Note: the PDK is modified. The flow below ran on IHP SG13G2 with a modified .lib file, in which the cells' delays, pin capacitances and power were randomly rescaled. The results are therefore not those of the original IHP SG13G2. The other PDK files (.lef, .gds, wire RC) are unchanged.

### src/rtl/pe_pkg.sv
// Shared PE definitions: dataflow encodings, stage-count legality and the
// rounding right-shift applied to the drained accumulator.
package pe_pkg;

   localparam logic        DF_OS      = 1'b0;
   localparam logic        DF_WS      = 1'b1;
   localparam int unsigned MAX_STAGES = 4;
   localparam int unsigned RS_W       = 64;

   function automatic logic stages_ok(input int unsigned n);
      return n <= MAX_STAGES;
   endfunction

   // x must arrive sign-extended; RS_W headroom covers the ACC_W+1 bit sum.
   function automatic logic signed [RS_W-1:0] round_shift(
      input logic signed [RS_W-1:0] x,
      input logic        [31:0]     shift,
      input int unsigned            acc_w
   );
      logic [31:0]            s;
      logic signed [RS_W-1:0] bias;
      logic signed [RS_W-1:0] sum;
      s = (shift > 32'(acc_w - 1)) ? 32'(acc_w - 1) : shift;
      if (s == 32'd0) return x;
      bias = RS_W'(1) << (s - 32'd1);
      sum  = x + bias;
      return sum >>> s;
   endfunction

endpackage

### src/rtl/pe_pipe_stage.sv
// DEPTH-deep retiming shift register with async reset; DEPTH=0 is a plain wire.
module pe_pipe_stage #(
   parameter int unsigned W     = 1,
   parameter int unsigned DEPTH = 1
) (
   input  logic         CLK,
   input  logic         RST_N,
   input  logic [W-1:0] d,
   output logic [W-1:0] q
);

   if (DEPTH == 0) begin : g_wire
      logic unused_clk_rst;
      assign unused_clk_rst = CLK ^ RST_N;
      assign q = d;
   end else begin : g_regs
      localparam int unsigned SR_W = DEPTH * W;
      logic [SR_W-1:0] sr;

      always_ff @(posedge CLK or negedge RST_N) begin
         if (!RST_N) sr <= '0;
         else        sr <= SR_W'({sr, d});
      end

      assign q = sr[SR_W-1 -: W];
   end

endmodule

### src/rtl/pe_dual_buf_pipe.sv
// Systolic PE with double-buffered c1/c2, WS/OS dataflow, rounding drain of the
// idle buffer and configurable input/output retiming.
module pe_dual_buf_pipe
   import pe_pkg::*;
#(
   parameter int unsigned IN_W       = 8,
   parameter int unsigned ACC_W      = 19,
   parameter int unsigned SHIFT_W    = 6,
   parameter int unsigned IN_STAGES  = 1,
   parameter int unsigned OUT_STAGES = 1
) (
   input  logic               CLK,
   input  logic               RST_N,
   input  logic [IN_W-1:0]    io_in_a,
   input  logic [ACC_W-1:0]   io_in_b,
   input  logic [ACC_W-1:0]   io_in_d,
   input  logic               io_in_valid,
   input  logic               io_in_dataflow,
   input  logic [SHIFT_W-1:0] io_in_control_shift,
   input  logic               io_in_control_propagate,
   output logic [IN_W-1:0]    io_out_a,
   output logic [ACC_W-1:0]   io_out_b,
   output logic [ACC_W-1:0]   io_out_c,
   output logic               io_out_valid,
   output logic [SHIFT_W-1:0] io_out_control_shift,
   output logic               io_out_control_propagate
);

   if (!stages_ok(IN_STAGES) || !stages_ok(OUT_STAGES)) begin : g_bad_stages
      $error("pe_dual_buf_pipe: IN_STAGES and OUT_STAGES must be in 0..4");
   end

   typedef struct packed {
      logic [IN_W-1:0]    a;
      logic [ACC_W-1:0]   b;
      logic [ACC_W-1:0]   d;
      logic               valid;
      logic               dataflow;
      logic [SHIFT_W-1:0] shift;
      logic               prop;
   } in_beat_t;

   typedef struct packed {
      logic [IN_W-1:0]    a;
      logic [ACC_W-1:0]   b;
      logic [ACC_W-1:0]   c;
      logic               valid;
      logic [SHIFT_W-1:0] shift;
      logic               prop;
   } out_beat_t;

   in_beat_t  pin_in;
   in_beat_t  core_in;
   out_beat_t core_out;
   out_beat_t pin_out;

   assign pin_in = {io_in_a, io_in_b, io_in_d, io_in_valid, io_in_dataflow,
                    io_in_control_shift, io_in_control_propagate};

   pe_pipe_stage #(.W($bits(in_beat_t)), .DEPTH(IN_STAGES)) u_in_stage (
      .CLK   (CLK),
      .RST_N (RST_N),
      .d     (pin_in),
      .q     (core_in)
   );

   logic signed [ACC_W-1:0] c1;
   logic signed [ACC_W-1:0] c2;
   logic signed [ACC_W-1:0] act;
   logic signed [ACC_W-1:0] idle;
   logic signed [ACC_W-1:0] a_ext;
   logic signed [ACC_W-1:0] prod_ws;
   logic signed [ACC_W-1:0] act_acc;

   // Core datapath: buffer roles follow this beat's propagate bit.
   always_comb begin
      core_out       = '0;
      act            = core_in.prop ? c2 : c1;
      idle           = core_in.prop ? c1 : c2;
      a_ext          = ACC_W'(signed'(core_in.a));
      prod_ws        = a_ext * act;
      act_acc        = act + a_ext * signed'(core_in.b);
      core_out.a     = core_in.a;
      core_out.b     = (core_in.dataflow == DF_WS) ? core_in.b + prod_ws : core_in.b;
      core_out.c     = ACC_W'(round_shift(RS_W'(idle), 32'(core_in.shift), ACC_W));
      core_out.valid = core_in.valid;
      core_out.shift = core_in.shift;
      core_out.prop  = core_in.prop;
   end

   // Idle buffer takes d; active buffer accumulates only in OS.
   always_ff @(posedge CLK or negedge RST_N) begin
      if (!RST_N) begin
         c1 <= '0;
         c2 <= '0;
      end else if (core_in.valid) begin
         if (core_in.prop) begin
            c1 <= core_in.d;
            if (core_in.dataflow == DF_OS) c2 <= act_acc;
         end else begin
            c2 <= core_in.d;
            if (core_in.dataflow == DF_OS) c1 <= act_acc;
         end
      end
   end

   pe_pipe_stage #(.W($bits(out_beat_t)), .DEPTH(OUT_STAGES)) u_out_stage (
      .CLK   (CLK),
      .RST_N (RST_N),
      .d     (core_out),
      .q     (pin_out)
   );

   assign io_out_a                 = pin_out.a;
   assign io_out_b                 = pin_out.b;
   assign io_out_c                 = pin_out.c;
   assign io_out_valid             = pin_out.valid;
   assign io_out_control_shift     = pin_out.shift;
   assign io_out_control_propagate = pin_out.prop;

endmodule

### config.mk
export PLATFORM = ihp-sg13g2
export DESIGN_NAME = pe_dual_buf_pipe
export DESIGN_NICKNAME = d
export VERILOG_FILES = /design/src/rtl/pe_pkg.sv /design/src/rtl/pe_pipe_stage.sv /design/src/rtl/pe_dual_buf_pipe.sv
export SDC_FILE = /design/constraint.sdc
export NUM_CORES = 1
export LEC_CHECK = 0
export BUFFER_PORTS_ARGS = -buffer_cell sg13g2_buf_2
export CAP_MARGIN = 40
export CORE_AREA = 18 18 248 251
export DETAILED_ROUTE_END_ITERATION = 8
export DIE_AREA = 0 0 266 269
export GPL_TIMING_DRIVEN = 0
export LIB_FILES = /design/modified/sg13g2_stdcell_typ_1p20V_25C.lib
export PLACE_DENSITY = 0.84
export SYNTH_ARGS = -nofsm -noshare
export SYNTH_HDL_FRONTEND = slang
export SYNTH_SLANG_ARGS = --single-unit
### constraint.sdc
create_clock -name CLK -period 4.48 [get_ports CLK]
set_input_delay 0.896 -clock CLK [delete_from_list [all_inputs] [get_ports CLK]]
set_output_delay 0.896 -clock CLK [all_outputs]
set_load 0.005 [all_outputs]
### ihp-sg13g2_excerpts/config.mk
# Excerpt of ihp-sg13g2/config.mk
# The design's config.mk overrides what is set with ?=.
export DONT_USE_CELLS += \
sg13g2_lgcp_1 \
sg13g2_sighold \
sg13g2_slgcp_1 \
sg13g2_dfrbp_2
export CORE_MARGIN ?= 17.5
export PLACE_DENSITY ?= 0.65
export MIN_ROUTING_LAYER    ?= Metal2
export MAX_ROUTING_LAYER    ?= Metal5
### ihp-sg13g2_excerpts/tech.lef
# Excerpt of ihp-sg13g2/lef/sg13g2_tech.lef
LAYER Metal1
  TYPE ROUTING ;
  DIRECTION HORIZONTAL ;
  PITCH 0.42 ;
  WIDTH 0.16 ;
END Metal1
LAYER Metal2
  TYPE ROUTING ;
  DIRECTION VERTICAL ;
  PITCH 0.48 ;
  WIDTH 0.20 ;
END Metal2
LAYER Metal3
  TYPE ROUTING ;
  DIRECTION HORIZONTAL ;
  PITCH 0.42 ;
  WIDTH 0.20 ;
END Metal3
LAYER Metal4
  TYPE ROUTING ;
  DIRECTION VERTICAL ;
  PITCH 0.48 ;
  WIDTH 0.20 ;
END Metal4
LAYER Metal5
  TYPE ROUTING ;
  DIRECTION HORIZONTAL ;
  PITCH 0.42 ;
  WIDTH 0.20 ;
END Metal5
# Excerpt of ihp-sg13g2/lef/sg13g2_stdcell.lef
SITE CoreSite
  CLASS CORE ;
  SIZE 0.48 BY 3.78 ;
END CoreSite
### ihp-sg13g2_excerpts/setRC.tcl
# Excerpt of ihp-sg13g2/setRC.tcl
# kohm/um and pF/um, for estimates until the routed wires are extracted.
set_layer_rc -layer Metal2 -resistance 2.53519E-03 -capacitance 1.69121E-04
set_layer_rc -layer Metal3 -resistance 1.54329E-03 -capacitance 1.82832E-04
set_layer_rc -layer Metal4 -resistance 6.31424E-04 -capacitance 1.66454E-04
set_layer_rc -layer Metal5 -resistance 6.84051E-04 -capacitance 8.57431E-05
set_wire_rc -signal -resistance 2.07259E-03 -capacitance 1.73072E-04
set_wire_rc -clock -resistance 2.48603E-03 -capacitance 1.44812E-04
### ihp-sg13g2_excerpts/modified/cells.lib
/* Modified .lib (not the original IHP SG13G2 values) */
/* Excerpt of the modified library that the flow read. Cells: for some kinds of gate, the type with
   the most total area after synthesis (run 1). It also covers part of the worst setup path after
   layout (run 1). Some of that path's arcs have their delay table, with only the index points near
   the path's slews and loads. Of an arc's conditions, only those that set its delay on the path are
   kept. Further tables are examples, with their first few index points only. Everything else is
   left out. */
/* /design/modified/sg13g2_stdcell_typ_1p20V_25C.lib (modified) */
library (sg13g2_stdcell_typ_1p20V_25C) {
  delay_model : table_lookup;
  capacitive_load_unit (1,pf);
  leakage_power_unit : "1pW";
  time_unit : "1ns";
  voltage_unit : "1V";
  input_threshold_pct_fall : 50;
  input_threshold_pct_rise : 50;
  nom_voltage : 1.2;
  output_threshold_pct_fall : 50;
  output_threshold_pct_rise : 50;
  slew_lower_threshold_pct_fall : 20;
  slew_lower_threshold_pct_rise : 20;
  slew_upper_threshold_pct_fall : 80;
  slew_upper_threshold_pct_rise : 80;
  power_lut_template (POWER_7x7ds1) {
    variable_1 : input_transition_time;
    variable_2 : total_output_net_capacitance;
  }
  lu_table_template (TIMING_DELAY_7x7ds1) {
    variable_1 : input_net_transition;
    variable_2 : total_output_net_capacitance;
  }
  power_lut_template (passive_POWER_7x1ds1) {
    variable_1 : input_transition_time;
  }
  cell (sg13g2_a21oi_1) {
    area : 9.072;
    cell_leakage_power : 309.088;
    pin (Y) {
      direction : "output";
      function : "!((A1*A2)+B1)";
    }
    pin (A1) {
      direction : "input";
      capacitance : 0.00331531;
    }
    pin (A2) {
      direction : "input";
      capacitance : 0.00335444;
    }
    pin (B1) {
      direction : "input";
      capacitance : 0.00316612;
    }
  }
  cell (sg13g2_a221oi_1) {
    area : 14.5152;
    pin (Y) {
      direction : "output";
      function : "!((A1*A2)+(B1*B2)+C1)";
      timing () {
        related_pin : "B1";
        timing_sense : negative_unate;
        timing_type : combinational;
        when : "(A1 * !A2 * B2 * !C1)";
        cell_rise (TIMING_DELAY_7x7ds1) {
          index_1 ("0.0186, 0.0966");
          index_2 ("0.001, 0.0234");
          values ( \
            "0.120249, 0.373252", \
            "0.153852, 0.410697" \
          );
        }
      }
    }
    pin (A1) {
      direction : "input";
      capacitance : 0.00326321;
    }
    pin (A2) {
      direction : "input";
      capacitance : 0.00330272;
    }
    pin (B1) {
      direction : "input";
      capacitance : 0.00321698;
    }
    pin (B2) {
      direction : "input";
      capacitance : 0.00332265;
    }
    pin (C1) {
      direction : "input";
      capacitance : 0.00314149;
    }
  }
  cell (sg13g2_and2_1) {
    area : 9.072;
    cell_leakage_power : 294.485;
    pin (X) {
      direction : "output";
      function : "(A*B)";
      timing () {
        related_pin : "B";
        timing_sense : positive_unate;
        timing_type : combinational;
        cell_rise (TIMING_DELAY_7x7ds1) {
          index_1 ("0.0186, 0.0966");
          index_2 ("0.001, 0.0234");
          values ( \
            "0.0680298, 0.134119", \
            "0.0977107, 0.164557" \
          );
        }
      }
    }
    pin (A) {
      direction : "input";
      capacitance : 0.00205947;
    }
    pin (B) {
      direction : "input";
      capacitance : 0.00205426;
    }
  }
  cell (sg13g2_buf_1) {
    area : 7.2576;
    cell_leakage_power : 211.809;
    pin (X) {
      direction : "output";
      function : "A";
      timing () {
        related_pin : "A";
        timing_sense : positive_unate;
        timing_type : combinational;
        cell_rise (TIMING_DELAY_7x7ds1) {
          index_1 ("0.0186, 0.0966, 0.174, 0.3294");
          index_2 ("0.001, 0.0234, 0.039, 0.0648");
          values ( \
            "0.0417488, 0.0968646, 0.133468, 0.193888", \
            "0.0696984, 0.125352, 0.162015, 0.22234", \
            "0.0871819, 0.143454, 0.180048, 0.240474", \
            "0.111643, 0.170271, 0.206796, 0.266949" \
          );
        }
      }
    }
    pin (A) {
      direction : "input";
      capacitance : 0.00215022;
    }
  }
  cell (sg13g2_dfrbpq_1) {
    area : 48.9888;
    cell_leakage_power : 714.722;
    pin (Q) {
      direction : "output";
      function : "IQ";
    }
    pin (CLK) {
      direction : "input";
      capacitance : 0.00312974;
      internal_power () {
        rise_power (passive_POWER_7x1ds1) {
          index_1 ("0.0186, 0.0966");
          values ( \
            "0.0086165, 0.00831519" \
          );
        }
      }
    }
    pin (D) {
      direction : "input";
      capacitance : 0.00160417;
    }
    pin (RESET_B) {
      direction : "input";
      capacitance : 0.00574793;
    }
    ff (IQ,IQN) {
      clear : "RESET_B'";
      clocked_on : "CLK";
      next_state : "D";
    }
  }
  cell (sg13g2_dfrbpq_2) {
    area : 50.8032;
    pin (Q) {
      direction : "output";
      function : "IQ";
      timing () {
        related_pin : "CLK";
        timing_sense : non_unate;
        timing_type : rising_edge;
        cell_fall (TIMING_DELAY_7x7ds1) {
          index_1 ("0.0186, 0.0966, 0.174");
          index_2 ("0.001, 0.0468, 0.078");
          values ( \
            "0.143445, 0.197085, 0.227236", \
            "0.175761, 0.22934, 0.259523", \
            "0.197532, 0.251106, 0.281293" \
          );
        }
      }
    }
    pin (CLK) {
      direction : "input";
      capacitance : 0.00314034;
    }
    pin (D) {
      direction : "input";
      capacitance : 0.00160831;
    }
    pin (RESET_B) {
      direction : "input";
      capacitance : 0.00579771;
    }
    ff (IQ,IQN) {
      clear : "RESET_B'";
      clocked_on : "CLK";
      next_state : "D";
    }
  }
  cell (sg13g2_inv_1) {
    area : 5.4432;
    cell_leakage_power : 130.417;
    pin (Y) {
      direction : "output";
      function : "!(A)";
      timing () {
        related_pin : "A";
        timing_sense : negative_unate;
        timing_type : combinational;
        cell_fall (TIMING_DELAY_7x7ds1) {
          index_1 ("0.0186, 0.0966");
          index_2 ("0.001, 0.0234");
          values ( \
            "0.0194861, 0.0707052", \
            "0.0388905, 0.115493" \
          );
        }
      }
    }
    pin (A) {
      direction : "input";
      capacitance : 0.00318287;
    }
  }
  cell (sg13g2_mux2_1) {
    area : 18.144;
    cell_leakage_power : 522.239;
    pin (X) {
      direction : "output";
      function : "(!S*A0)+(S*A1)";
      timing () {
        related_pin : "A0";
        timing_sense : positive_unate;
        timing_type : combinational;
        cell_rise (TIMING_DELAY_7x7ds1) {
          index_1 ("0.0186, 0.0966, 0.174");
          index_2 ("0.001, 0.0234, 0.039");
          values ( \
            "0.0707639, 0.134018, 0.173778", \
            "0.102573, 0.166126, 0.205972", \
            "0.12422, 0.188572, 0.228546" \
          );
        }
      }
    }
    pin (A0) {
      direction : "input";
      capacitance : 0.00230786;
    }
    pin (A1) {
      direction : "input";
      capacitance : 0.00239423;
    }
    pin (S) {
      direction : "input";
      capacitance : 0.00419176;
    }
  }
  cell (sg13g2_nand2_1) {
    area : 7.2576;
    cell_leakage_power : 186.052;
    pin (Y) {
      direction : "output";
      function : "!(A*B)";
      timing () {
        related_pin : "B";
        timing_sense : negative_unate;
        timing_type : combinational;
        cell_fall (TIMING_DELAY_7x7ds1) {
          index_1 ("0.0186, 0.0966, 0.174");
          index_2 ("0.001, 0.0234");
          values ( \
            "0.0473322, 0.173036", \
            "0.0805874, 0.222831", \
            "0.0998611, 0.265085" \
          );
        }
      }
      internal_power () {
        related_pin : "B";
        rise_power (POWER_7x7ds1) {
          index_1 ("0.0186, 0.0966");
          index_2 ("0.001, 0.0234, 0.039");
          values ( \
            "0.0017647, 0.00189817, 0.00187584", \
            "0.00162669, 0.00177502, 0.00177972" \
          );
        }
      }
    }
    pin (A) {
      direction : "input";
      capacitance : 0.00268391;
    }
    pin (B) {
      direction : "input";
      capacitance : 0.00276965;
    }
  }
  cell (sg13g2_nor2_1) {
    area : 7.2576;
    cell_leakage_power : 134.336;
    pin (Y) {
      direction : "output";
      function : "!(A+B)";
      timing () {
        related_pin : "A";
        timing_sense : negative_unate;
        timing_type : combinational;
        cell_rise (TIMING_DELAY_7x7ds1) {
          index_1 ("0.0186, 0.0966");
          index_2 ("0.001, 0.0234");
          values ( \
            "0.0377531, 0.155625", \
            "0.0590495, 0.183636" \
          );
        }
      }
    }
    pin (A) {
      direction : "input";
      capacitance : 0.00252376;
    }
    pin (B) {
      direction : "input";
      capacitance : 0.00242282;
    }
  }
  cell (sg13g2_o21ai_1) {
    area : 9.072;
    cell_leakage_power : 325.465;
    pin (Y) {
      direction : "output";
      function : "!((A1+A2)*B1)";
      timing () {
        related_pin : "B1";
        timing_sense : negative_unate;
        timing_type : combinational;
        when : "(!A1 * A2)";
        cell_rise (TIMING_DELAY_7x7ds1) {
          index_1 ("0.0186, 0.0966, 0.174");
          index_2 ("0.001, 0.0234");
          values ( \
            "0.0398412, 0.157872", \
            "0.0759878, 0.223829", \
            "0.0950187, 0.278844" \
          );
        }
      }
    }
    pin (A1) {
      direction : "input";
      capacitance : 0.00364127;
    }
    pin (A2) {
      direction : "input";
      capacitance : 0.00360785;
    }
    pin (B1) {
      direction : "input";
      capacitance : 0.0034664;
    }
  }
  cell (sg13g2_or2_1) {
    area : 9.072;
    cell_leakage_power : 301.025;
    pin (X) {
      direction : "output";
      function : "(A+B)";
      timing () {
        related_pin : "A";
        timing_sense : positive_unate;
        timing_type : combinational;
        cell_rise (TIMING_DELAY_7x7ds1) {
          index_1 ("0.0186, 0.0966, 0.174");
          index_2 ("0.001, 0.0234");
          values ( \
            "0.0484754, 0.105213", \
            "0.0804361, 0.137624", \
            "0.101047, 0.158983" \
          );
        }
      }
    }
    pin (A) {
      direction : "input";
      capacitance : 0.00283906;
    }
    pin (B) {
      direction : "input";
      capacitance : 0.00264169;
    }
  }
  cell (sg13g2_xnor2_1) {
    area : 14.5152;
    cell_leakage_power : 313.575;
    pin (Y) {
      direction : "output";
      function : "!(A^B)";
      internal_power () {
        related_pin : "B";
        rise_power (POWER_7x7ds1) {
          index_1 ("0.0186, 0.0966");
          index_2 ("0.001, 0.0234");
          values ( \
            "0.00771602, 0.00768395", \
            "0.00738895, 0.00754187" \
          );
        }
      }
    }
    pin (A) {
      direction : "input";
      capacitance : 0.00466609;
    }
    pin (B) {
      direction : "input";
      capacitance : 0.0042233;
    }
  }
  cell (sg13g2_xor2_1) {
    area : 14.5152;
    pin (X) {
      direction : "output";
      function : "(A^B)";
      timing () {
        related_pin : "B";
        timing_sense : positive_unate;
        timing_type : combinational;
        when : "!A";
        cell_rise (TIMING_DELAY_7x7ds1) {
          index_1 ("0.174, 0.3294");
          index_2 ("0.001, 0.0234, 0.039");
          values ( \
            "0.132567, 0.268532, 0.361729", \
            "0.16526, 0.301559, 0.394978" \
          );
        }
      }
    }
    pin (A) {
      direction : "input";
      capacitance : 0.00476857;
    }
    pin (B) {
      direction : "input";
      capacitance : 0.00426256;
    }
  }
}
# results with the modified .lib
The excerpt's cells in the synthesized netlist (run 1):

Instances and area
* dfrbpq_1: count 147, area 7201.4 sq um
* xnor2_1: count 333, area 4833.6 sq um
* nand2_1: count 422, area 3062.7 sq um
* o21ai_1: count 254, area 2304.3 sq um
* buf_1: count 247, area 1792.6 sq um
* a21oi_1: count 187, area 1696.5 sq um
* xor2_1: count 107, area 1553.1 sq um
* nor2_1: count 201, area 1458.8 sq um
* mux2_1: count 76, area 1378.9 sq um
* and2_1: count 94, area 852.8 sq um
* a221oi_1: count 55, area 798.3 sq um
* or2_1: count 63, area 571.5 sq um
* inv_1: count 56, area 304.8 sq um
* types not in the excerpt (22): count 560, area 6123.4 sq um
* total: count 2802, area 33932.8 sq um

Worst setup path after layout (run 1), arc by arc:

With extracted wires. A load is pins plus wire; the timer also models wire resistance, so a delay can differ from the table's value at that load.

* kind: register -> register
* clock arrival at the launching flip-flop: 0.2993 ns

Arc by arc
* dfrbpq_2: pins CLK->Q, edges rise->fall, input wire delay 0.0000 ns, slew at the input 0.0245 ns, load 0.0262 pF, arc delay 0.1749 ns
* buf_8: pins A->X, edges fall->fall, input wire delay 0.0009 ns, slew at the input 0.0454 ns, load 0.0144 pF, arc delay 0.0676 ns
* buf_2: pins A->X, edges fall->fall, input wire delay 0.0001 ns, slew at the input 0.0183 ns, load 0.0409 pF, arc delay 0.0959 ns
* buf_8: pins A->X, edges fall->fall, input wire delay 0.0004 ns, slew at the input 0.0627 ns, load 0.0185 pF, arc delay 0.0758 ns
* buf_2: pins A->X, edges fall->fall, input wire delay 0.0002 ns, slew at the input 0.0200 ns, load 0.0359 pF, arc delay 0.0907 ns
* nand2b_1: pins A_N->Y, edges fall->fall, input wire delay 0.0005 ns, slew at the input 0.0562 ns, load 0.0240 pF, arc delay 0.2384 ns
* a221oi_1: pins B2->Y, edges fall->rise, input wire delay 0.0004 ns, slew at the input 0.1998 ns, load 0.0030 pF, arc delay 0.2295 ns
* buf_1: pins A->X, edges rise->rise, input wire delay 0.0000 ns, slew at the input 0.1547 ns, load 0.0100 pF, arc delay 0.1054 ns
* o21ai_1: pins A2->Y, edges rise->fall, input wire delay 0.0002 ns, slew at the input 0.0444 ns, load 0.0082 pF, arc delay 0.1197 ns
* nand3_1: pins B->Y, edges fall->rise, input wire delay 0.0001 ns, slew at the input 0.1004 ns, load 0.0073 pF, arc delay 0.1084 ns
* buf_1: pins A->X, edges rise->rise, input wire delay 0.0001 ns, slew at the input 0.0800 ns, load 0.0381 pF, arc delay 0.1535 ns
* buf_2: pins A->X, edges rise->rise, input wire delay 0.0006 ns, slew at the input 0.1350 ns, load 0.0124 pF, arc delay 0.1036 ns
* [... 18 more ...]
* buf_1: pins A->X, edges rise->rise, input wire delay 0.0001 ns, slew at the input 0.0282 ns, load 0.0028 pF, arc delay 0.0496 ns
* buf_1: pins A->X, edges rise->rise, input wire delay 0.0000 ns, slew at the input 0.0183 ns, load 0.0080 pF, arc delay 0.0587 ns
* buf_1: pins A->X, edges rise->rise, input wire delay 0.0001 ns, slew at the input 0.0344 ns, load 0.0092 pF, arc delay 0.0675 ns
* buf_1: pins A->X, edges rise->rise, input wire delay 0.0002 ns, slew at the input 0.0388 ns, load 0.0086 pF, arc delay 0.0677 ns
* buf_1: pins A->X, edges rise->rise, input wire delay 0.0001 ns, slew at the input 0.0370 ns, load 0.0077 pF, arc delay 0.0649 ns
* buf_1: pins A->X, edges rise->rise, input wire delay 0.0001 ns, slew at the input 0.0342 ns, load 0.0089 pF, arc delay 0.0668 ns
* and2_1: pins B->X, edges rise->rise, input wire delay 0.0002 ns, slew at the input 0.0379 ns, load 0.0102 pF, arc delay 0.1025 ns
* inv_1: pins A->Y, edges rise->fall, input wire delay 0.0002 ns, slew at the input 0.0524 ns, load 0.0069 pF, arc delay 0.0443 ns
* a221oi_1: pins B1->Y, edges fall->rise, input wire delay 0.0001 ns, slew at the input 0.0321 ns, load 0.0076 pF, arc delay 0.2011 ns
* xor2_1: pins B->X, edges rise->rise, input wire delay 0.0001 ns, slew at the input 0.2119 ns, load 0.0062 pF, arc delay 0.1720 ns
* nand2_1: pins B->Y, edges rise->fall, input wire delay 0.0001 ns, slew at the input 0.0891 ns, load 0.0052 pF, arc delay 0.1037 ns
* o21ai_1: pins B1->Y, edges fall->rise, input wire delay 0.0000 ns, slew at the input 0.0832 ns, load 0.0033 pF, arc delay 0.0846 ns

* arrival time: 4.6522 ns
* data required time: 4.6526 ns
* path slack: 0.0004 ns

# results with the modified .lib
==> results of run 1 <==
==> cell type report <==
class	instances	share of cell area
buffer	298	0.0614
inverter	56	0.00776
timing repair buffer	432	0.0904
clock inverter	13	0.00180
clock buffer	49	0.0383
multi-input combinational	2298	0.617
sequential	147	0.183
==> cells in the final DEF (no fill, tap or decap), types with 52 or more instances in the layout <==
| cell type | Yosys | layout |
|---|---|---|
| or2_1 | 63 | 63 |
| o21ai_1 | 254 | 254 |
| buf_2 | 41 | 234 |
| a221oi_1 | 55 | 55 |
| nand4_1 | 54 | 54 |
| buf_1 | 247 | 469 |
| inv_1 | 56 | 69 |
| and2_1 | 94 | 94 |
| mux2_1 | 76 | 75 |
| a22oi_1 | 52 | 52 |
| nand2b_1 | 59 | 57 |
| xor2_1 | 107 | 107 |
| a21oi_1 | 187 | 173 |
| nand2_1 | 422 | 404 |
| xnor2_1 | 333 | 333 |
| nor2_1 | 201 | 198 |
| a21o_1 | 56 | 56 |
| nand3_1 | 80 | 80 |
| dfrbpq_1 | 147 | 146 |
==> metal layers <==
| layer | vias up | routed length [µm] |
|---|---|---|
| Metal4 | 107 | 13700 |
| Metal2 | 9869 | 41000 |
| Metal3 | 2003 | 36900 |
| Metal1 | 10500 | - |
| Metal5 | - | 882 |
==> registers in the layout, summed over array words and instances (netlist names) <==
signal and flops:
u_in_stage.q 55, u_out_stage.q 54, c1 19, c2 19
==> worst reg2reg max path, delay by kind of cell (launching register included) <==
kind | cells | stage delay [ps]
buf+inv | 27 | 2050
compound gates | 8 | 1240
simple gates | 5 | 700
flops | 1 | 170
xor+xnor | 1 | 170
==> worst paths after layout <==
kind | startpoint | to | slack, ps | cells past startpoint
setup / recovery | u_in_stage.q[0] | u_out_stage.q[36] | 0.4 | 41
hold / removal | u_in_stage.q[8] | u_out_stage.q[7] | 170 | 0
setup reg to reg | u_in_stage.q[0] | u_out_stage.q[36] | 0.4 | 41
hold reg to reg | u_in_stage.q[8] | u_out_stage.q[7] | 170 | 0
max in group asynchronous | RST_N | u_out_stage.q[5] | 2500 | 7
min in group asynchronous | RST_N | c2[5] | 1150 | 3
==> kinds of logic after synthesis <==
kind of cell              after synthesis  synth area share
DFF                                   147             0.212
and+or+nand+nor                      1171             0.295
AOI/OAI and AO/OA                     608             0.181
buffers and inverters                 357            0.0797
muxes                                  79            0.0440
xor gates and xnor gates              440             0.188
==> stage by stage <==
| stage | instances | area, µm² | setup TNS (ps) | hold WS (ps) | utilization |
|---|---|---|---|---|---|
| after floorplan | 2802 | 33900 | 0 | 164 | - |
| after global placement | 2912 | 34900 | 0 | 166 | 0.660 |
| after detailed placement | 3077 | 36100 | -2960 | 167 | 0.683 |
| after CTS | 3184 | 38100 | 0 | 172 | 0.721 |
| after global routing | 3293 | 39300 | -924 | 176 | 0.743 |
| final | 3293 | 39300 | 0 | 172 | 0.743 |
==> what timing repair did <==
item / in CTS / in global routing
gates resized for setup: 17 / 104
setup endpoints to repair: 19 / 30
setup buffers: 45 / 112
hold buffers: 0 / 0
pin swaps: 23 / 111
==> summary.md, run 1 <==
| Metric | Value |
|---|---|
| Clock-pin slew on the worst setup and hold paths | 30 ps |
| Max stage delay on crit path | ~240 ps |
| Layout net count | around 3300 |
| Tapcells | 0 |
| Filler instances | 2512 |
| DR WL/cell | between 20 and 30 µm |
| First-pass GRT wire length | 137 mm |
| Syn. warnings | 1 |
| Relative slew slack | 0.822 |
| N_diodes | 0 |
| Dpl hpwl | 70.8 mm |
| WP buf/inv | 27 |
| Core area | 52900 µm² |
| Family with the most delay on the worst path | buffers and inverters |
| Drt drc | 0 |
| Syn nets | approximately 2900 |
| Gr ovfl total | 0 |
| Die span in y | between 200 and 300 µm |
| FP Rows | 61 |
| GRT Metal4 Usage | 0.0270 |
| Final setup margin | between 0.3 and 0.4 ps |
| Crit path kind | register to register |
| Ys flop type | dfrbpq_1 |
| Critical path's slowest cell | nand2b_1 |
| Cells after synthesis | 2802 |
| Worst slack, placed | -458 ps |
| CTS sink count | 147 |
| Status | finished with violations |
| Fin crit period | between 4000 and 5000 ps |
| Root Buffer | buf_8 |
| Initial antenna violation count | 0 |
| Tcrit/Tclk final | 1.00 |
| Via-per-instance ratio | 6.82 |
| Fmax | between 200 and 250 MHz |
| Yosys top cell area share | 0.212 |
| Critical Path Start Type | register |
| Global Route Metal3 Usage | 0.241 |
| Top post-synthesis cells by count | nand2_1 (422), xnor2_1 (333), o21ai_1 (254) |
| Clock skew | 19.0 ps |
| Area growth, synth to finish | 15.8% |
| Most used routing layer | Metal2 |
| Vias | ~22000 |
| Crit-path most repeated cell | buf_1 |
| Maximum clock insertion buffer count | 3 |
| Worst slew pin tran | 447 ps |
| I/O Pins | 111 |
| Violated checks | max-fanout violations |
| Fin. Hold Viols | 0 |
| Fin. max-slew vios | 0 |
| DRT Pass-1 Iters | 5 |
| Register area | between 7000 and 8000 µm² |
| ANT nets after route | 0 |
| Syn avg cell area | around 12 µm² |
| Largest net degree at the start of global routing | 17 |
| Die area | 71600 µm² |
| Final WL | 92.5 mm |
| Worst path arrival time | 4650 ps |
| Mapped Area | 33900 µm² |
| # Max-Cap Violations | 0 |
| GPL Wtd Cong | 0.562 |
| HP Class | register to register |
| Share of cells above drive strength 1 | 0.112 |
| Initial core utilization | 0.641 |
| Multi-input gate area | 24200 µm² |
| Htree depth | 5 |
| Cell taking the most area after synthesis | dfrbpq_1 |
| Ranking of synthesized cells by area | dfrbpq_1 (21%), xnor2_1 (14%), nand2_1 (9.0%), o21ai_1 (6.8%), buf_1 (5.3%) |
| Yosys reg bits | 147 |
| DRT iter0 DRCs | around 2300 |
| Max-fanout violation count | 1 |
| Cell with the most instances after synthesis | nand2_1 |
| CP Data Required Time | 4650 ps |
| Distinct cell type count after synthesis | 35 |
| CTS buffer count | 49 |
| Number of global-route vias before repair | 20100 |
| CTS tree | built |
| Seq/Total Area, Yosys | 0.212 |
| Grt Metal2 use | 0.387 |
| GRT Overall Usage | 0.160 |
| Worst-Skew Late Latency | around 310 ps |
| Crit. End Element | register |
| Setup violators final | 0 |
| Chip width | roughly 270 µm |
| Max FO, Critical Path | 8 |
| RSZ-0062 raised after global routing | true |
| Input/output buffers | 110 |
Power of run 1 is left out: the tool's default activity adds up to more than one toggle a clock period on the data nets, which glitch-free logic cannot reach.
==> run 2, diff against run 1 <==
- CELL_PAD_IN_SITES_DETAIL_PLACEMENT: unset -> 1
- CELL_PAD_IN_SITES_GLOBAL_PLACEMENT: unset -> 2
- CORE_AREA: 18 18 248 251 -> 18 18 311 314
- DIE_AREA: 0 0 266 269 -> 0 0 329 332
- PLACE_DENSITY: 0.84 -> unset
- PLACE_DENSITY_LB_ADDON: unset -> 0.1
# results with the modified .lib
==> run 2 against run 1 <==
Against the previous run:
- the run still ends with max-fanout violations unresolved
- non-clock buffer count rose by 131
- die area increased by 53%
- wire length up 25%
- clock-buffer cell count unchanged
- cell count is 4.0% higher
- sequential cell count unchanged
- sequential share of layout area is 1.1 points lower
- critical endpoint is now c1[16]
==> summary.md, run 2 (same netlist as run 1, synthesis figures left out) <==
| Metric | Value |
|---|---|
| DR WL/cell | 33.8 µm |
| CTS buffer count | slightly below 50 |
| Max FO, Critical Path | 8 |
| Largest register FFs | 55 |
| I/O Pins | 111 |
| Fin. max-slew vios | 0 |
| # Max-Cap Violations | 0 |
| Share of cells above drive strength 1 | 0.144 |
| Family with the most delay on the worst path | compound AO/OA/AOI/OAI gates |
| Tapcells | 0 |
| Final setup margin | 63.8 ps |
| Commonest non-fill, non-tap cell in the layout | buf_1 |
| Gr ovfl total | 0 |
| Relative slew slack | 0.760 |
| Critical Path Start Type | register |
| Number of global-route vias before repair | 21300 |
| Maximum clock insertion buffer count | 3 |
| Area growth, synth to finish | 23.4% |
| Critical path's slowest cell | o21ai_1 |
| Fmax | 226 MHz |
| Status | finished with violations |
| Initial antenna violation count | 0 |
| Clock-pin slew on the worst setup and hold paths | 20 ps |
| Drt drc | 0 |
| RSZ-0062 raised after global routing | true |
| Crit. End Element | register |
| Die span in y | 332 µm |
| CTS tree | built |
| Final WL | 116 mm |
| Worst-Skew Late Latency | between 200 and 300 ps |
| FP Rows | 78 |
| Htree depth | 5 |
| Vias | 22300 |
| Cts hold-fix bufs | 0 |
| Crit path kind | register to register |
| Fin. Hold Viols | 0 |
| Max-fanout violation count | 1 |
| Fin crit period | 4420 ps |
| Max stage delay on crit path | 400 ps |
| Dpl hpwl | about 93 mm |
| Initial core utilization | 0.394 |
| Tcrit/Tclk final | 0.986 |
| Violated checks | max-fanout violations |
| GPL Wtd Cong | 0.487 |
| Layout net count | roughly 3500 |
| Die area | 109000 µm² |
| Largest net degree at the start of global routing | 17 |
| Via-per-instance ratio | 6.52 |
| Worst path arrival time | about 4600 ps |
| Worst slack, placed | -1100 ps |
| Setup violators final | 0 |
| N_diodes | 0 |
| DRT iter0 DRCs | 1564 |
| First-pass GRT wire length | ~160 mm |
| HP Class | register to register |
| ANT nets after route | 0 |
| DRT Pass-1 Iters | 5 |
| Chip width | roughly 330 µm |
| CP Data Required Time | 4610 ps |
| GRT Overall Usage | 0.133 |
| Input/output buffers | 110 |
| Crit-path most repeated cell | buf_2 |
| Worst slew pin tran | 602 ps |
| Most frequent cells in the layout | buf_1 (517), nand2_1 (382), xnor2_1 (333) |
| Root Buffer | buf_16 |
| CTS sink count | 147 |
| WP buf/inv | 10 |
| Core area | 86200 µm² |
| Clock skew | 19.4 ps |
==> run 2: cell count changes in the layout (fill, tap and decap cells not counted), moves of 4 or more <==
cell,before,now
buf_1,469,517
buf_8,38,26
mux2_2,1,5
nand2_1,404,382
buf_16,16,52
nand2_2,22,44
a21oi_1,173,167
a21oi_2,18,24
mux2_1,75,71
buf_4,22,58
buf_2,234,257
==> run 2: timing repair <==
action | CTS | global route
pin swaps | 78 | 157
setup buffers | 139 | 157
gates resized for setup | 99 | 201
endpoints found under the hold margin | 0 | 0
endpoints found under the setup margin | 42 | 30
==> run 2: worst register-to-register path, delay by kind of cell (launching register included) <==
| family | cells | stage delay (ps) |
|---|---|---|
| AOI/OAI and AO/OA | 12 | 2210 |
| buffers and inverters | 10 | 1080 |
| DFF | 1 | 140 |
| and+or+nand+nor | 7 | 880 |
==> run 2: cell type report <==
cell class | instances | area, µm²
fill | 6434 | 44300
inverter | 56 | 305
timing repair buffer | 571 | 5100
multi-input combinational | 2298 | 24400
clock buffer | 49 | 2220
buffer | 290 | 2580
sequential | 147 | 7200
clock inverter | 13 | 70.8
==> run 2: stage by stage <==
step / setup TNS (ps) / hold slack, ps / std cells / util / area, µm²
after detailed placement: -18310 / 167 / 3078 / 0.419 / 36100
after floorplan: 0 / 164 / 2802 / - / 33900
final: 0 / 172 / 3424 / 0.486 / 41900
after CTS: 0 / 173 / 3277 / 0.462 / 39800
after global placement: -3180 / 167 / 2912 / 0.405 / 34900
after global routing: -656 / 176 / 3424 / 0.486 / 41900
==> run 2: metal layers <==
layer | GRT usage | routed length [µm]
Metal4 | 0.0169 | 8840
Metal2 | 0.323 | 57800
Metal3 | 0.205 | 49000
Metal5 | 0 | 206
==> run 2: path summary, 6_finish.rpt <==
check | slack (ps) | start | cells after the start | endpoint
max | 60 | u_in_stage.q[30] | 29 | c1[16]
min | 170 | u_in_stage.q[8] | 0 | u_out_stage.q[7]
max reg2reg | 60 | u_in_stage.q[30] | 29 | c1[16]
min reg2reg | 170 | u_in_stage.q[8] | 0 | u_out_stage.q[7]
max in group asynchronous | 2410 | RST_N | 6 | u_in_stage.q[50]
min in group asynchronous | 1020 | RST_N | 2 | u_out_stage.q[42]
Power of run 2 is left out for the same reason.
==> run 3, diff against run 2 <==
- ABC_AREA: unset -> 1
- CORE_AREA: 18 18 311 314 -> 18 18 298 301
- DIE_AREA: 0 0 329 332 -> 0 0 316 319
# results with the modified .lib
==> run 3 against run 2 <==
Against the previous run:
- the flow still finishes with violations (max-fanout violations)
- clock-buffer cell count stayed put
- synthesized cell count is 8.3% lower
- critical path depth grew 2
- sequential share of layout area increased by 3.8 points
- cell count decreased by 17%
- final area decreased by 18%
- non-clock buffer count down 551
- critical path type unchanged
- highest routed layer is now Metal4
==> summary.md, run 3 <==
| Metric | Value |
|---|---|
| Status | finished with violations |
| Violated checks | max-fanout violations |
| Relative slew slack | 0.851 |
| Crit path kind | register to register |
| Initial antenna violation count | 0 |
| Input/output buffers | between 100 and 150 |
| Final WL | 77.5 mm |
| CTS tree | built |
| Ranking of synthesized cells by area | dfrbpq_1 (24%), nor2_1 (20%), xnor2_1 (17%), a21oi_1 (6.4%), xor2_1 (5.1%) |
| Tapcells | 0 |
| Fin. Hold Viols | 0 |
| Via-per-instance ratio | 5.64 |
| Fin. max-slew vios | 0 |
| Yosys reg bits | roughly 150 |
| Gr ovfl total | 0 |
| Drt drc | 0 |
| CP Data Required Time | ~4600 ps |
| I/O Pins | 111 |
| CTS sink count | 147 |
| Core area | 78100 µm² |
| Maximum clock insertion buffer count | 3 |
| Ys flop type | dfrbpq_1 |
| Critical path's slowest cell | a21oi_2 |
| Vias | 16000 |
| Setup TNS | 0 ps |
| Initial core utilization | 0.388 |
| Die area | 101000 µm² |
| Die span in y | about 320 µm |
| Worst-Skew Late Latency | 270 ps |
| Most frequent cells in the layout | nor2_1 (818), xnor2_1 (357), inv_1 (286) |
| Root Buffer | buf_16 |
| Family with the most delay on the worst path | buffers and inverters |
| Fin crit period | 3940 ps |
| GRT Overall Usage | 0.102 |
| FP Rows | 74 |
| Postcts setup bufs | 0 |
| Max-fanout violation count | 1 |
| Max stage delay on crit path | around 190 ps |
| Clock skew | 37.0 ps |
| # Max-Cap Violations | 0 |
| Top post-synthesis cells by count | nor2_1 (818), xnor2_1 (357), inv_1 (273) |
| RSZ-0062 raised after global routing | false |
| N_diodes | 0 |
| HP Class | register to register |
| Dpl hpwl | between 60 and 70 mm |
| Setup violators final | 0 |
| Clock-pin slew on the worst setup and hold paths | 20 ps |
| Critical Path Start Type | register |
| GPL Wtd Cong | 0.469 |
| Crit-path most repeated cell | buf_1 |
| Htree depth | 5 |
| DRT Pass-1 Iters | 4 |
| Mapped Area | approximately 30000 µm² |
| Filler instances | 5948 |
| Syn. warnings | 1 |
| Tcrit/Tclk final | 0.880 |
| WP buf/inv | 14 |
| First-pass GRT wire length | 119 mm |
| Area growth, synth to finish | 13.3% |
| Seq/Total Area, Yosys | 0.238 |
| Fmax | 254 MHz |
| Largest register FFs | between 50 and 60 |
| Largest net degree at the start of global routing | 17 |
| Layout net count | 2890 |
| Number of global-route vias before repair | around 17000 |
| DRT iter0 DRCs | 650 |
| Chip width | 316 µm |
| Cells after synthesis | 2570 |
| Yosys top cell area share | 0.238 |
| Max FO, Critical Path | 8 |
| Worst path arrival time | slightly above 4000 ps |
| Commonest non-fill, non-tap cell in the layout | nor2_1 |
| Cell taking the most area after synthesis | dfrbpq_1 |
| CTS buffer count | 49 |
| Distinct cell type count after synthesis | 33 |
| Cts hold-fix bufs | 0 |
| Syn nets | 2627 |
| Crit. End Element | register |
| Share of cells above drive strength 1 | 0.148 |
| ANT nets after route | 0 |
| Syn avg cell area | 11.8 µm² |
| Worst slew pin tran | 374 ps |
| Cell with the most instances after synthesis | nor2_1 |
| DR WL/cell | 27.2 µm |
-- run 3: worst reg2reg max path, delay by kind of cell, from the launching register on --
family / cells / stage delay (ps)
simple gates: 8 / 620
buf+inv: 14 / 1710
flops: 1 / 160
xor+xnor: 7 / 1000
compound gates: 2 / 300
-- run 3: path summary, 6_finish.rpt --
path                                   from                end  slack, ps  cells after the start
max                         u_in_stage.q[0]  u_out_stage.q[45]        540                     31
min                        u_in_stage.q[51]  u_out_stage.q[50]        170                      0
max reg2reg                 u_in_stage.q[0]  u_out_stage.q[45]        540                     31
min reg2reg                u_in_stage.q[51]  u_out_stage.q[50]        170                      0
max in group asynchronous             RST_N  u_out_stage.q[11]       2520                      6
min in group asynchronous             RST_N  u_out_stage.q[34]       1210                      3
-- run 3: layout make-up --
type                    count  area, µm²  area share
multi-input cells        2016      20100       0.585
flip-flops and latches    147       7200       0.210
clock buffers              49       2220      0.0647
inverters                 309       1870      0.0545
repair buffers            212       1740      0.0506
plain buffers              98       1140      0.0332
clock inverters            13       70.8     0.00206
-- run 3: cells by family (layout without fill, tap and decap cells) --
group | count (synthesis) | in the layout | share of synthesized area
buffers and inverters | 407 | 681 | 0.0995
multiplexers | 3 | 3 | 0.00180
AO/OA/AOI/OAI | 275 | 275 | 0.0871
flip-flops | 147 | 147 | 0.238
AND/OR/NAND/NOR | 1275 | 1275 | 0.352
XOR/XNOR | 463 | 463 | 0.222
-- run 3: metrics by stage --
| stage | setup slack (ps) | hold WS, ps | utilization | instances | cell area, µm² |
|---|---|---|---|---|---|
| final | 537 | 174 | 0.439 | 2844 | 34300 |
| after global routing | 20.1 | 181 | 0.439 | 2844 | 34300 |
| after floorplan | 1840 | 165 | - | 2570 | 30300 |
| after detailed placement | 458 | 171 | 0.410 | 2782 | 32000 |
| after CTS | 396 | 173 | 0.439 | 2844 | 34300 |
| after global placement | 1230 | 168 | 0.401 | 2680 | 31300 |
-- run 3: layer usage --
metal   vias up  wire (µm)  GRT usage
Metal1     8574          -          -
Metal2     7249      42300      0.251
Metal3      222      33200      0.162
Metal4        0       1990    0.00459
Metal5        -          0          0
-- run 3: what timing repair did --
item,in CTS,in global routing
hold endpoints to repair,0,0
setup endpoints to repair,0,2
gates resized for setup,0,1
Power of run 3 is left out for the same reason.
